### src/rtl/button_cmd_scheduler_pkg.sv
// Shared types and width helpers for the button command scheduler.
// The command record travels through the FIFO as a packed {id, is_repeat} pair.
package button_pkg;

  localparam int MAX_BTN  = 8;
  localparam int BTN_ID_W = $clog2(MAX_BTN);

  typedef struct packed {
    logic [BTN_ID_W-1:0] id;
    logic                is_repeat;
  } btn_cmd_t;

  function automatic int fifo_cnt_w(input int depth);
    return $clog2(depth) + 1;
  endfunction

endpackage

### src/rtl/button_cmd_scheduler_if.sv
// Command handshake between the scheduler (master) and the control FSM (slave).
interface button_cmd_scheduler_if #(
  parameter int N_BTN = 4
);
  localparam int ID_W = (N_BTN > 1) ? $clog2(N_BTN) : 1;

  logic            cmd_valid;
  logic [ID_W-1:0] cmd_id;
  logic            cmd_repeat;
  logic            cmd_ready;

  modport master (output cmd_valid, cmd_id, cmd_repeat, input cmd_ready);
  modport slave  (input cmd_valid, cmd_id, cmd_repeat, output cmd_ready);
endinterface

### src/rtl/button_cmd_scheduler_fifo.sv
// Synchronous command FIFO; a push is accepted when full if a pop happens in the same cycle.
module btn_cmd_fifo
  import button_pkg::*;
#(
  parameter int DEPTH = 4
) (
  input  logic                    clk,
  input  logic                    rst,
  input  logic                    push,
  input  btn_cmd_t                push_data,
  input  logic                    pop,
  output btn_cmd_t                head,
  output logic                    full,
  output logic                    empty,
  output logic [$clog2(DEPTH):0]  count
);
  localparam int PTR_W = $clog2(DEPTH);

  btn_cmd_t         mem [DEPTH];
  logic [PTR_W-1:0] wr_ptr;
  logic [PTR_W-1:0] rd_ptr;
  logic             do_push;
  logic             do_pop;

  assign empty   = (count == '0);
  assign full    = (count == ($clog2(DEPTH)+1)'(DEPTH));
  assign do_pop  = pop && !empty;
  assign do_push = push && (!full || do_pop);

  always_ff @(posedge clk or negedge rst) begin
    if (!rst) begin
      wr_ptr <= '0;
      rd_ptr <= '0;
      count  <= '0;
    end else begin
      if (do_push) wr_ptr <= wr_ptr + 1'b1;
      if (do_pop)  rd_ptr <= rd_ptr + 1'b1;
      case ({do_push, do_pop})
        2'b10:   count <= count + 1'b1;
        2'b01:   count <= count - 1'b1;
        default: ;
      endcase
    end
  end

  // Storage is not reset; the head is masked while empty so stale entries never leak out.
  always_ff @(posedge clk) begin
    if (do_push) mem[wr_ptr] <= push_data;
  end

  assign head = empty ? '0 : mem[rd_ptr];

endmodule

### src/rtl/button_cmd_scheduler.sv
// Round-robin scheduler turning button press/repeat events into an ordered command stream.
// Define BTN_AUTOREPEAT_EN to build the per-button hold counters and repeat events.
module button_cmd_scheduler
  import button_pkg::*;
#(
  parameter int N_BTN         = 4,
  parameter int FIFO_DEPTH    = 4,
  parameter int HOLD_CYCLES   = 50_000_000,
  parameter int REPEAT_CYCLES = 10_000_000
) (
  input  logic                         clk,
  input  logic                         rst,
  input  logic [N_BTN-1:0]             btn_pulse,
  input  logic [N_BTN-1:0]             btn_level,
  button_cmd_scheduler_if.master       cmd,
  output logic [$clog2(FIFO_DEPTH):0]  fifo_count,
  output logic                         overflow,
  input  logic                         ovf_clr
);
  localparam int ID_W = (N_BTN > 1) ? $clog2(N_BTN) : 1;

  logic [N_BTN-1:0] pending;
  logic [N_BTN-1:0] rep_flag;
  logic [N_BTN-1:0] pend_n;
  logic [N_BTN-1:0] flag_n;
  logic [N_BTN-1:0] rep_fire;
  logic [N_BTN-1:0] ev;
  logic [N_BTN-1:0] ev_rep;
  logic [ID_W-1:0]  rr_ptr;
  logic [ID_W-1:0]  gnt_idx;
  logic             gnt_found;
  logic             gnt_any;
  logic             can_accept;
  logic             pop;
  logic             drop;
  logic             fifo_full;
  logic             fifo_empty;
  btn_cmd_t         head;
  btn_cmd_t         push_data;
  logic             unused_ok;

  assign pop        = !fifo_empty && cmd.cmd_ready;
  assign can_accept = !fifo_full || pop;

  // A fresh press outranks a coincident repeat, so the flag only marks pure repeats.
  assign ev     = btn_pulse | rep_fire;
  assign ev_rep = rep_fire & ~btn_pulse;

  always_comb begin
    int idx;
    gnt_found = 1'b0;
    gnt_idx   = '0;
    idx       = 0;
    for (int k = 0; k < N_BTN; k++) begin
      idx = (int'(rr_ptr) + k) % N_BTN;
      if (!gnt_found && pending[ID_W'(idx)]) begin
        gnt_found = 1'b1;
        gnt_idx   = ID_W'(idx);
      end
    end
    gnt_any = gnt_found && can_accept;
  end

  always_comb begin
    pend_n = pending;
    flag_n = rep_flag;
    drop   = 1'b0;
    for (int i = 0; i < N_BTN; i++) begin
      if (gnt_any && (gnt_idx == ID_W'(i))) begin
        pend_n[i] = ev[i];
        flag_n[i] = ev[i] && ev_rep[i];
      end else if (ev[i]) begin
        if (pending[i]) begin
          drop = 1'b1;
        end else begin
          pend_n[i] = 1'b1;
          flag_n[i] = ev_rep[i];
        end
      end
    end
  end

  always_ff @(posedge clk or negedge rst) begin
    if (!rst) begin
      pending  <= '0;
      rep_flag <= '0;
      rr_ptr   <= '0;
      overflow <= 1'b0;
    end else begin
      pending  <= pend_n;
      rep_flag <= flag_n;
      if (gnt_any) begin
        rr_ptr <= (int'(gnt_idx) == N_BTN-1) ? '0 : gnt_idx + 1'b1;
      end
      if (drop)         overflow <= 1'b1;
      else if (ovf_clr) overflow <= 1'b0;
    end
  end

  assign push_data.id        = BTN_ID_W'(gnt_idx);
  assign push_data.is_repeat = rep_flag[gnt_idx];

  btn_cmd_fifo #(
    .DEPTH (FIFO_DEPTH)
  ) u_fifo (
    .clk       (clk),
    .rst       (rst),
    .push      (gnt_any),
    .push_data (push_data),
    .pop       (pop),
    .head      (head),
    .full      (fifo_full),
    .empty     (fifo_empty),
    .count     (fifo_count)
  );

  assign cmd.cmd_valid = !fifo_empty;
  assign cmd.cmd_id    = head.id[ID_W-1:0];

`ifdef BTN_AUTOREPEAT_EN
  localparam int HC_MAX = (HOLD_CYCLES > REPEAT_CYCLES) ? HOLD_CYCLES : REPEAT_CYCLES;
  localparam int HC_W   = $clog2(HC_MAX + 1);
  localparam logic [HC_W-1:0] HOLD_TC = HC_W'(HOLD_CYCLES);
  localparam logic [HC_W-1:0] REP_TC  = HC_W'(REPEAT_CYCLES);

  for (genvar g = 0; g < N_BTN; g++) begin : g_hold
    logic [HC_W-1:0] hold_cnt;
    logic [HC_W-1:0] cnt_inc;
    logic            in_repeat;

    // cnt_inc is the number of high cycles including the current one.
    assign cnt_inc     = (hold_cnt == '1) ? hold_cnt : hold_cnt + 1'b1;
    assign rep_fire[g] = btn_level[g] && (cnt_inc == (in_repeat ? REP_TC : HOLD_TC));

    always_ff @(posedge clk or negedge rst) begin
      if (!rst) begin
        hold_cnt  <= '0;
        in_repeat <= 1'b0;
      end else if (!btn_level[g]) begin
        hold_cnt  <= '0;
        in_repeat <= 1'b0;
      end else if (rep_fire[g]) begin
        hold_cnt  <= '0;
        in_repeat <= 1'b1;
      end else begin
        hold_cnt  <= cnt_inc;
      end
    end
  end

  assign cmd.cmd_repeat = head.is_repeat;
  assign unused_ok      = ^head;
`else
  assign rep_fire       = '0;
  assign cmd.cmd_repeat = 1'b0;
  assign unused_ok      = ^{head, btn_level, 32'(HOLD_CYCLES), 32'(REPEAT_CYCLES)};
`endif

endmodule

### src/flat_wrapper.sv
// flat-port wrapper written by rule: the top's interface ports become plain ports
module button_cmd_scheduler_flat import button_pkg::*;
#(
  parameter int N_BTN         = 4,
  parameter int FIFO_DEPTH    = 4,
  parameter int HOLD_CYCLES   = 50_000_000,
  parameter int REPEAT_CYCLES = 10_000_000
)
  (clk, rst, btn_pulse, btn_level, fifo_count, overflow, ovf_clr, cmd_cmd_valid, cmd_cmd_id, cmd_cmd_repeat, cmd_cmd_ready);
  button_cmd_scheduler_if #(.N_BTN(N_BTN)) cmd_i ();
  input  logic clk;
  input  logic rst;
  input  logic [N_BTN-1:0] btn_pulse;
  input  logic [N_BTN-1:0] btn_level;
  output logic [$clog2(FIFO_DEPTH):0] fifo_count;
  output logic overflow;
  input  logic ovf_clr;
  output wire logic [$bits(cmd_i.cmd_valid)-1:0] cmd_cmd_valid;
  output wire logic [$bits(cmd_i.cmd_id)-1:0] cmd_cmd_id;
  output wire logic [$bits(cmd_i.cmd_repeat)-1:0] cmd_cmd_repeat;
  input wire logic [$bits(cmd_i.cmd_ready)-1:0] cmd_cmd_ready;
  assign cmd_cmd_valid = cmd_i.cmd_valid;
  assign cmd_cmd_id = cmd_i.cmd_id;
  assign cmd_cmd_repeat = cmd_i.cmd_repeat;
  assign cmd_i.cmd_ready = cmd_cmd_ready;
  button_cmd_scheduler #(.N_BTN(N_BTN), .FIFO_DEPTH(FIFO_DEPTH), .HOLD_CYCLES(HOLD_CYCLES), .REPEAT_CYCLES(REPEAT_CYCLES)) u_core (.clk(clk), .rst(rst), .btn_pulse(btn_pulse), .btn_level(btn_level), .cmd(cmd_i), .fifo_count(fifo_count), .overflow(overflow), .ovf_clr(ovf_clr));
endmodule
### config.mk
export PLATFORM = ihp-sg13g2
export DESIGN_NAME = button_cmd_scheduler_flat
export DESIGN_NICKNAME = d
export VERILOG_FILES = /design/src/rtl/button_cmd_scheduler_pkg.sv /design/src/rtl/button_cmd_scheduler_if.sv /design/src/rtl/button_cmd_scheduler_fifo.sv /design/src/rtl/button_cmd_scheduler.sv /design/src/flat_wrapper.sv
export SDC_FILE = /design/constraint.sdc
export NUM_CORES = 1
export LEC_CHECK = 0
export BUFFER_PORTS_ARGS = -buffer_cell sg13g2_buf_2
export CAP_MARGIN = 20
export CORE_UTILIZATION = 25
export CTS_CLUSTER_DIAMETER = 200
export CTS_CLUSTER_SIZE = 4
export DETAILED_ROUTE_END_ITERATION = 12
export MAX_ROUTING_LAYER = Metal4
export SYNTH_ARGS = -nofsm -noshare
export SYNTH_HDL_FRONTEND = slang
export SYNTH_HIERARCHICAL = 1
export SYNTH_SLANG_ARGS = --single-unit
### constraint.sdc
create_clock -name clk -period 1.3 [get_ports clk]
set_clock_uncertainty 0.1 [all_clocks]
set_input_delay 0.065 -clock clk [delete_from_list [all_inputs] [get_ports clk]]
set_output_delay 0.065 -clock clk [all_outputs]
set_load 0.01 [all_outputs]
# --- After elaboration in Yosys (flattened, before gate mapping) ---
# Memory sizes are Yosys's and may differ from the RTL's.
# Cells that the tools add are included.
word_totals:
  ramBits: 12
  latchBits: 0
  n_memories: 1
  rom_bits: 0
  word_cells: 129
  ff_bits: 18
mem_list:
  columns: ["memory", "words", "word_bits", "read_ports", "rd_ports_with_merged_regs", "wr", "line_no", "text"]
  rows:
  - ["u_core.u_fifo.mem", 4, 3, 1, 0, 1, "button_cmd_scheduler_fifo.sv:19", "btn_cmd_t mem [DEPTH];"]
op_classes:
  n_lt_le_gt_ge: 5
  mux: 61
  addsub: 8
  bitwise_logic: 0
  multipliers: 0
  n_eq_ne: 11
  shift: 0
  reduce_logical: 30
  div: 0
op_table:
  columns: ["operator", "count"]
  rows:
  - ["two-way mux 1 bit", 49]
  - ["< comparator 2 x 4 -> 1 bit (second input constant)", 4]
  - ["nonzero test 2 bit", 6]
  - ["logical AND 1 bit", 11]
  - ["binary-select mux 1 bit (select 2 bit)", 5]
  - ["two-way mux 2 bit", 5]
  - ["adder 2 x 1 -> 2 bit (second input constant)", 4]
  - ["inequality test 2 bit (second input constant)", 4]
  - ["AND reduction 2 bit", 4]
  - ["equality test 2 x 1 -> 1 bit (second input constant)", 3]
  - ["equality test 2 bit (second input constant)", 3]
  - ["case mux 3 bit (2 select lines)", 1]
  - ["zero test 1 bit", 5]
  - ["adder 2 bit (second input constant)", 2]
  - ["adder 3 x 1 -> 3 bit (second input constant)", 1]
  - ["equality test 3 bit (second input constant)", 1]
  - ["zero test 3 bit", 1]
  - ["< comparator 2 x 3 -> 1 bit (second input constant)", 1]
  - ["two-way mux 3 bit", 1]
  - ["subtractor 3 x 1 -> 3 bit (second input constant)", 1]
  - ["zero test 2 bit", 1]
  - ["logical OR 1 bit", 2]

# --- Longest topological paths before layout ---
# Gate-level depths: netlist (run 1).
logic_depth:
  word_depth: 26
  depth_mapped: 10
  depth_no_buf: 9

# --- Cells and area by module ---
# The synthesis (run 1) kept the hierarchy.
by_module_without_submodules:
  columns: ["module", "instances", "area_each_um2", "cells_per_inst"]
  rows:
  - ["btn_cmd_fifo", 1, 2073.8, 92]
  - ["button_cmd_scheduler", 1, 823.7, 54]

# --- Worst setup path before layout (run 1) ---
# OpenSTA, ideal clock, no wires.
synth_path:
  path_kind: "flip-flop to flip-flop"
  start: "register u_core.u_fifo.count[0]"
  end: "memory u_core/u_fifo/mem[3][2] (netlist bit)"
  path_stages_with_launch: 10
  arrival_time_ns: 1.180
  setup_slack_ns: -0.103
  t_required_ns: 1.077
  setup_ns: 0.123
  cell_sequence: "dfrbpq_1 nor3_2 nor2b_2 nor2b_2 nor2_2 nand2_1 a21oi_2 and2_1 buf_4 mux2_1"
synth_via:
  elab_chain_cells: 8
  word_cells_on_any_way: 12
  cone_classes: "eq/ne (1); mux (2); reduce/logical (9)"
synth_lines:
  columns: ["element", "line_no", "text"]
  rows:
  - ["start: declaration", "button_cmd_scheduler_fifo.sv:15", "output logic [$clog2(DEPTH):0] count"]
  - ["start signal: assignment", "button_cmd_scheduler_fifo.sv:39", "2'b10: count <= count + 1'b1;"]
  - ["start signal: assignment", "button_cmd_scheduler_fifo.sv:40", "2'b01: count <= count - 1'b1;"]
  - ["zero test 3 bit", "button_cmd_scheduler_fifo.sv:25", "assign empty = (count == '0);"]
  - ["via u_core.fifo_empty", "button_cmd_scheduler.sv:37", "logic fifo_empty;"]
  - ["zero test 1 bit", "button_cmd_scheduler.sv:42", "assign pop = !fifo_empty && cmd.cmd_ready;"]
  - ["logical AND 1 bit", "button_cmd_scheduler.sv:42", null]
  - ["via u_core.pop", "button_cmd_scheduler.sv:34", "logic pop;"]
  - ["logical OR 1 bit", "button_cmd_scheduler.sv:43", "assign can_accept = !fifo_full || pop;"]
  - ["logical AND 1 bit", "button_cmd_scheduler.sv:61", "gnt_any = gnt_found && can_accept;"]
  - ["via u_core.gnt_any", "button_cmd_scheduler.sv:32", "logic gnt_any;"]
  - ["logical AND 1 bit", "button_cmd_scheduler_fifo.sv:28", "assign do_push = push && (!full || do_pop);"]
  - ["two-way mux 1 bit", "button_cmd_scheduler_fifo.sv:48", "if (do_push) mem[wr_ptr] <= push_data;"]
  - ["two-way mux 1 bit (implied by the code)", "button_cmd_scheduler_fifo.sv:48", null]
  - ["end: declaration", "button_cmd_scheduler_fifo.sv:19", null]
# The timed path passes the listed nets, and every way through them passes these cells.

# --- Final worst setup path (run 1) ---
layout_path:
  start: "register u_core.u_fifo.count[1]"
  end: "memory u_core/u_fifo/mem[1][2] (netlist bit)"
layout_via:
  word_cells_on_any_way: 12
  cone_classes: "eq/ne (1); mux (2); reduce/logical (9)"
layout_rtl:
  columns: ["element", "line_no", "text"]
  rows:
  - ["equality test 3 bit", "button_cmd_scheduler_fifo.sv:26", "assign full = (count == ($clog2(DEPTH)+1)'(DEPTH));"]
  - ["via u_core.fifo_full", "button_cmd_scheduler.sv:36", "logic fifo_full;"]
  - ["zero test 1 bit", "button_cmd_scheduler.sv:43", null]
  - ["logical OR 1 bit", "button_cmd_scheduler.sv:43", null]
  - ["logical AND 1 bit", "button_cmd_scheduler.sv:61", null]
  - ["via u_core.gnt_any", "button_cmd_scheduler.sv:32", null]
  - ["logical AND 1 bit", "button_cmd_scheduler_fifo.sv:28", null]
  - ["two-way mux 1 bit", "button_cmd_scheduler_fifo.sv:48", null]
  - ["two-way mux 1 bit (implied by the code)", "button_cmd_scheduler_fifo.sv:48", null]
# The timed path passes the listed nets, and every way through them passes these cells.

==> results.cfg, run 1 <==
[clock_network]
clk_path_buf_depth = 2
root_buffer = buf_4
htreeDepth = 2
cts_sinks = 22
clk_pin_slew_ns = 0.05
clock_latency_ns = 0.19
cts_made_buffers = 5
cts_tree = done

[drt]
wl_per_cell_um = 21.3
drtPass1Iterations = 4
routed-via-count = 937
viasPerCell = 5.51
drc_errors = 0
drt_iter0_drc = 42
wirelength_um = 3610
ant_nets = 0

[critical_path]
crit_arrival_ns = 1.20
r2r.worst_path.cells = 9
critPathMaxFanout = 5
path_class = flop to flop
end_kind = flop
rr_startpoint = u_core/u_fifo/count[1]
crit_chain = nor2_2 > nand2_1 > inv_1 > nor2b_2 > nor2_2 > nand2_1 > a21oi_2 > nor2b_2 > mux2_1
startpoint_type = flop
rr_endpoint = u_core/u_fifo/mem[1][2]
cp.required_ns = 1.27
r2r_slack_ns = 0.07
cpMaxStageDelayCell = dfrbpq_2
cp_slowest_stage_delay_ns = 0.20

[sta]
hold_ws_ns = 0.0872
final.setup.worst_slack_ns = 0.0721
period_share = 0.945
fmaxAchievable_ghz = 0.814
relSlewSlack = 0.909
tns_ns = 0
rsz0062_at_grt = no
final_max_slew_viol_count = 0
drv_fanout = 0
min_period_ns = 1.23
hold_violations = 0
final-setup-viol-count = 0
tightest_slew_ns = 0.228

[floorplan]
start_util = 0.264
num_rows = 24
die_area_um2 = 17000
core_um2 = 8580
well_tap_count = 0
io_pins = 20
die_h_um = 130
chipWidth_um = 130

[worst_hold_path]
hold_end = u_core/overflow
hp-start = ovf_clr
whs_path_depth = 5
hold_path.class = input pin to flop

[global_routing]
antenna_found_initial = 0
grt_pass1_wl_um = 5920
grt_usage = 0.0437
gr-total-overflow = 0
grt_max_degree = 9
grt_pass1_vias = 987

[placed_design]
dpl_cell_area_um2 = 2490
port_buffers = 14
place.gp.congestion = 0.584
post-dp-hpwl_um = 2790
post-place-ws_ns = 0.0396

[cells_and_area]
finalInstanceArea_um2 = 2690
drive_above_1_share = 0.235
layout.nets = 181
antenna_cells = 0
mostFrequentLayoutCells = 19 x dfrbpq_1, 17 x buf_2, 13 x buf_1
syn_to_final_growth_pct = 18.6
final_common_cell = dfrbpq_1

[power_and_ir_drop]
p_per_area_nw_per_um2 = 1240
ir_drop_mv = 9.67
cellLeakagePower_nw = 379

[job]
cap_violations = 0

[yosys]
syn-cell-area_um2 = 2270
avgSynthCellArea_um2 = 18.0
synth-warning-count = 5
netlist_instances = 126

[run_status]
status = finished clean
## worst max path at each step
stage | start | endpoint | slack (ns) | depth (start not counted)
2_1_floorplan | u_core/u_fifo/count[0] | u_core/u_fifo/count[2] | 0.002 | 10
4_1_cts | u_core/u_fifo/count[1] | u_core/u_fifo/mem[2][1] | 0.02 | 8
3_3_place_gp | u_core/u_fifo/count[1] | u_core/u_fifo/mem[2][1] | 0.07 | 8
5_1_grt | u_core/u_fifo/count[1] | u_core/u_fifo/mem[1][2] | 0.002 | 9
3_5_place_dp | u_core/u_fifo/count[1] | u_core/u_fifo/mem[2][1] | 0.04 | 8
6_report | u_core/u_fifo/count[1] | u_core/u_fifo/mem[1][2] | 0.07 | 9
## routing by layer
metal   vias to the layer above  global-route usage  wire, um
Metal4                        0                   0        29
Metal5                        -                   -         0
Metal2                      408              0.0850      2130
Metal1                      522                   -         -
Metal3                        7              0.0456      1450
## per-stage QoR
| step | utilization | cells | power [W] |
|---|---|---|---|
| 4_1_cts | 0.309 | 168 | 0.00333 |
| 6_report | 0.313 | 170 | 0.00332 |
| 2_1_floorplan | - | 133 | 0.00266 |
| 5_1_grt | 0.313 | 170 | 0.00355 |
| 3_3_place_gp | 0.291 | 156 | 0.00297 |
| 3_5_place_dp | 0.291 | 156 | 0.00300 |
## area by class of cell
cell class	count	area [um2]
Clock inverter	2	10.9
Fill cell	582	5890
Inverter	6	32.7
Sequential cell	22	1080
Timing Repair Buffer	34	323
Clock buffer	6	79.8
Tie cell	9	65.3
Multi-Input combinational cell	91	1090
## flip-flops by register name (all words and copies together), names as in the netlist
register	flops
u_core/u_fifo/mem	8
u_core/pending	4
u_core/u_fifo/count	3
u_core/rr_ptr	2
u_core/u_fifo/rd_ptr	2
u_core/u_fifo/wr_ptr	2
u_core/overflow	1
## report_power, final
part           switching [W]  total, W  internal, W
Sequential          0.000183   0.00160      0.00141
Combinational       0.000643   0.00141     0.000770
Clock               0.000157  0.000313     0.000155
Total               0.000984   0.00332      0.00234
## worst max-delay path: cells and delay by family (launching register included)
kind	cells	cell delay (ns)
compound gates	1	0.10
buf+inv	1	0.03
flops	1	0.20
mux	1	0.17
simple gates	6	0.50
## what timing repair did
item / CTS / global route
setup buffers: 0 / 1
endpoints found under the setup margin: 0 / 10
gates resized for setup: 0 / 3
hold buffers: 4 / 1
endpoints found under the hold margin: 4 / 6
(Power assumes the default switching activity.)
==> run 2, diff against run 1 <==
--- a/constraint.sdc
+++ b/constraint.sdc
@@ -4,2 +4,2 @@
 set_output_delay 0.065 -clock clk [all_outputs]
-set_load 0.01 [all_outputs]
+set_load 0.02 [all_outputs]
==> run 2 against run 1 <==
Against the previous run: global-route usage fell by 0.16 points; count of clock-buffer cells in the layout did not move; design area rose by 0.61%; sequential share of layout area fell by 0.24 points; maximum frequency rose by 0.21%; via count fell by 2.6%; cell count rose by 1.8%; register-to-register slack barely moved; flip-flop and latch count did not move.
==> results.cfg, run 2 (synthesis gave the netlist of run 1 again) <==
[drt]
wl_per_cell_um = 20.1
viasPerCell = 5.28
drc_errors = 0
drtPass1Iterations = 4
ant_nets = 0
drt_iter0_drc = 35
wirelength_um = 3480
routed-via-count = 913

[power_and_ir_drop]
cellLeakagePower_nw = 377
p_per_area_nw_per_um2 = 1240
p_comb_frac = 0.431
p_seq_frac = 0.476
p_switching_w = 0.00102
internal-power_w = 0.00235
pwr-share-clk = 0.093
power_w = 0.00336
p_sw_frac = 0.302
ir_drop_mv = 5.22

[floorplan]
well_tap_count = 0
io_pins = 20
chipWidth_um = 130
core_um2 = 8580
die_h_um = 130
num_rows = 24
die_area_um2 = 17000
start_util = 0.264

[cells_and_area]
syn_to_final_growth_pct = 19.3
fillers = 579
finalInstanceArea_um2 = 2700
layout.nets = 184
reg_top3 = u_core/u_fifo/mem x8, u_core/pending x4, u_core/u_fifo/count x3
regMostFlops = u_core/u_fifo/mem
largest_register_ffs = 8
final_util = 0.315
antenna_cells = 0
mostFrequentLayoutCells = 19 x buf_1, 19 x dfrbpq_1, 15 x buf_2
drive_above_1_share = 0.231

[clock_network]
clock_latency_ns = 0.19
htreeDepth = 2
clk_pin_slew_ns = 0.05
cts_made_buffers = 5
root_buffer = buf_4
clk_path_buf_depth = 2
cts_tree = done
cts_sinks = 22

[critical_path]
cpMaxStageDelayCell = dfrbpq_2
path_class = flop to flop
startpoint_type = flop
crit_chain = nor2_2 > nand2_2 > inv_1 > nor2b_2 > nor2_2 > buf_1 > buf_1 > a21oi_1 > or4_1 > o21ai_1
cp_num_buf_inv = 3
path_delay_family = simple AND/OR/NAND/NOR gates
rr_endpoint = u_core/u_fifo/count[1]
r2r_slack_ns = 0.07
cp.required_ns = 1.26
critPathMaxFanout = 7
cp_slowest_stage_delay_ns = 0.21
rr_startpoint = u_core/u_fifo/count[0]
end_kind = flop
crit_arrival_ns = 1.18
r2r.worst_path.cells = 10

[global_routing]
grt_pass1_wl_um = 5720
grt_usage = 0.0422
grt_max_degree = 9
grt_pass1_vias = 950
antenna_found_initial = 0
gr-total-overflow = 0

[job]
cap_violations = 0

[run_status]
status = finished clean

[worst_hold_path]
hold_path.class = input pin to async pin

[placed_design]
post-dp-hpwl_um = 2700
port_buffers = 14
place.gp.congestion = 0.555
dpl_cell_area_um2 = 2490
post-place-ws_ns = 0.0399

[sta]
relSlewSlack = 0.894
fmaxAchievable_ghz = 0.816
drv_fanout = 0
tightest_slew_ns = 0.267
final-setup-viol-count = 0
min_period_ns = 1.23
hold_violations = 0
hold_ws_ns = 0.0165
final_max_slew_viol_count = 0
period_share = 0.943
final.setup.worst_slack_ns = 0.0747
## run 2: cell types whose count changed in the layout (fill, tap and decap cells not counted), sizes merged
cell         change
buf              +4
dlygate4sd3      -1
## run 2: worst max path at each step
stage          cells after the start                    from                      end
2_1_floorplan                      9  u_core/u_fifo/count[2]  u_core/u_fifo/mem[3][2]
3_3_place_gp                       8  u_core/u_fifo/count[0]  u_core/u_fifo/mem[2][1]
3_5_place_dp                       9  u_core/u_fifo/count[0]  u_core/u_fifo/mem[1][2]
4_1_cts                            9  u_core/u_fifo/count[0]  u_core/u_fifo/mem[1][1]
5_1_grt                            9  u_core/u_fifo/count[2]   u_core/u_fifo/count[1]
6_report                          10  u_core/u_fifo/count[0]   u_core/u_fifo/count[1]
## run 2: routing by layer
metal / part of all wire / wire, um / GRT usage
Metal3: 0.40 / 1370 / 0.0460
Metal4: 0.00086 / 3 / 0
Metal2: 0.60 / 2100 / 0.0792
Metal5: 0 / 0 / -
## run 2: what timing repair did
| item | in CTS | in global routing |
|---|---|---|
| resized for setup | 0 | 3 |
| hold buffers | 4 | 0 |
| setup buffers | 0 | 5 |
| endpoints found under the setup margin | 0 | 10 |
| hold endpoints to repair | 4 | 0 |
## run 2: layout make-up
| class | count | area (um2) | share of cell area |
|---|---|---|---|
| clock inverters | 2 | 10.9 | 0.00403 |
| repair buffers | 37 | 332 | 0.123 |
| multi-input cells | 91 | 1100 | 0.407 |
| tie cells | 9 | 65.3 | 0.0242 |
| inverters | 6 | 32.7 | 0.0121 |
| clock buffers | 6 | 79.8 | 0.0295 |
| flip-flops and latches | 22 | 1080 | 0.401 |
## run 2: worst reg2reg max path, delay by kind of cell (launching register included)
kind            cells  stage delay [ns]
simple gates        5             0.47
buf+inv             3             0.21
flops               1             0.21
compound gates      2             0.10
## run 2: power by group through the flow
| stage | registers (W) | clock network, W | logic, W |
|---|---|---|---|
| finish | 0.00160 | 0.000313 | 0.00145 |
| global route | 0.00164 | 0.000350 | 0.00161 |
| CTS | 0.00160 | 0.000323 | 0.00144 |
| detailed placement | 0.00161 | 0 | 0.00143 |
| global placement | 0.00160 | 0 | 0.00141 |
| floorplan | 0.00161 | 0 | 0.00110 |
## run 2: per-stage QoR
stage               cells   TNS, ns
floorplan             133   -0.0588
CTS                   168         0
global placement      156         0
global route          173  -0.00665
finish                173         0
detailed placement    156         0
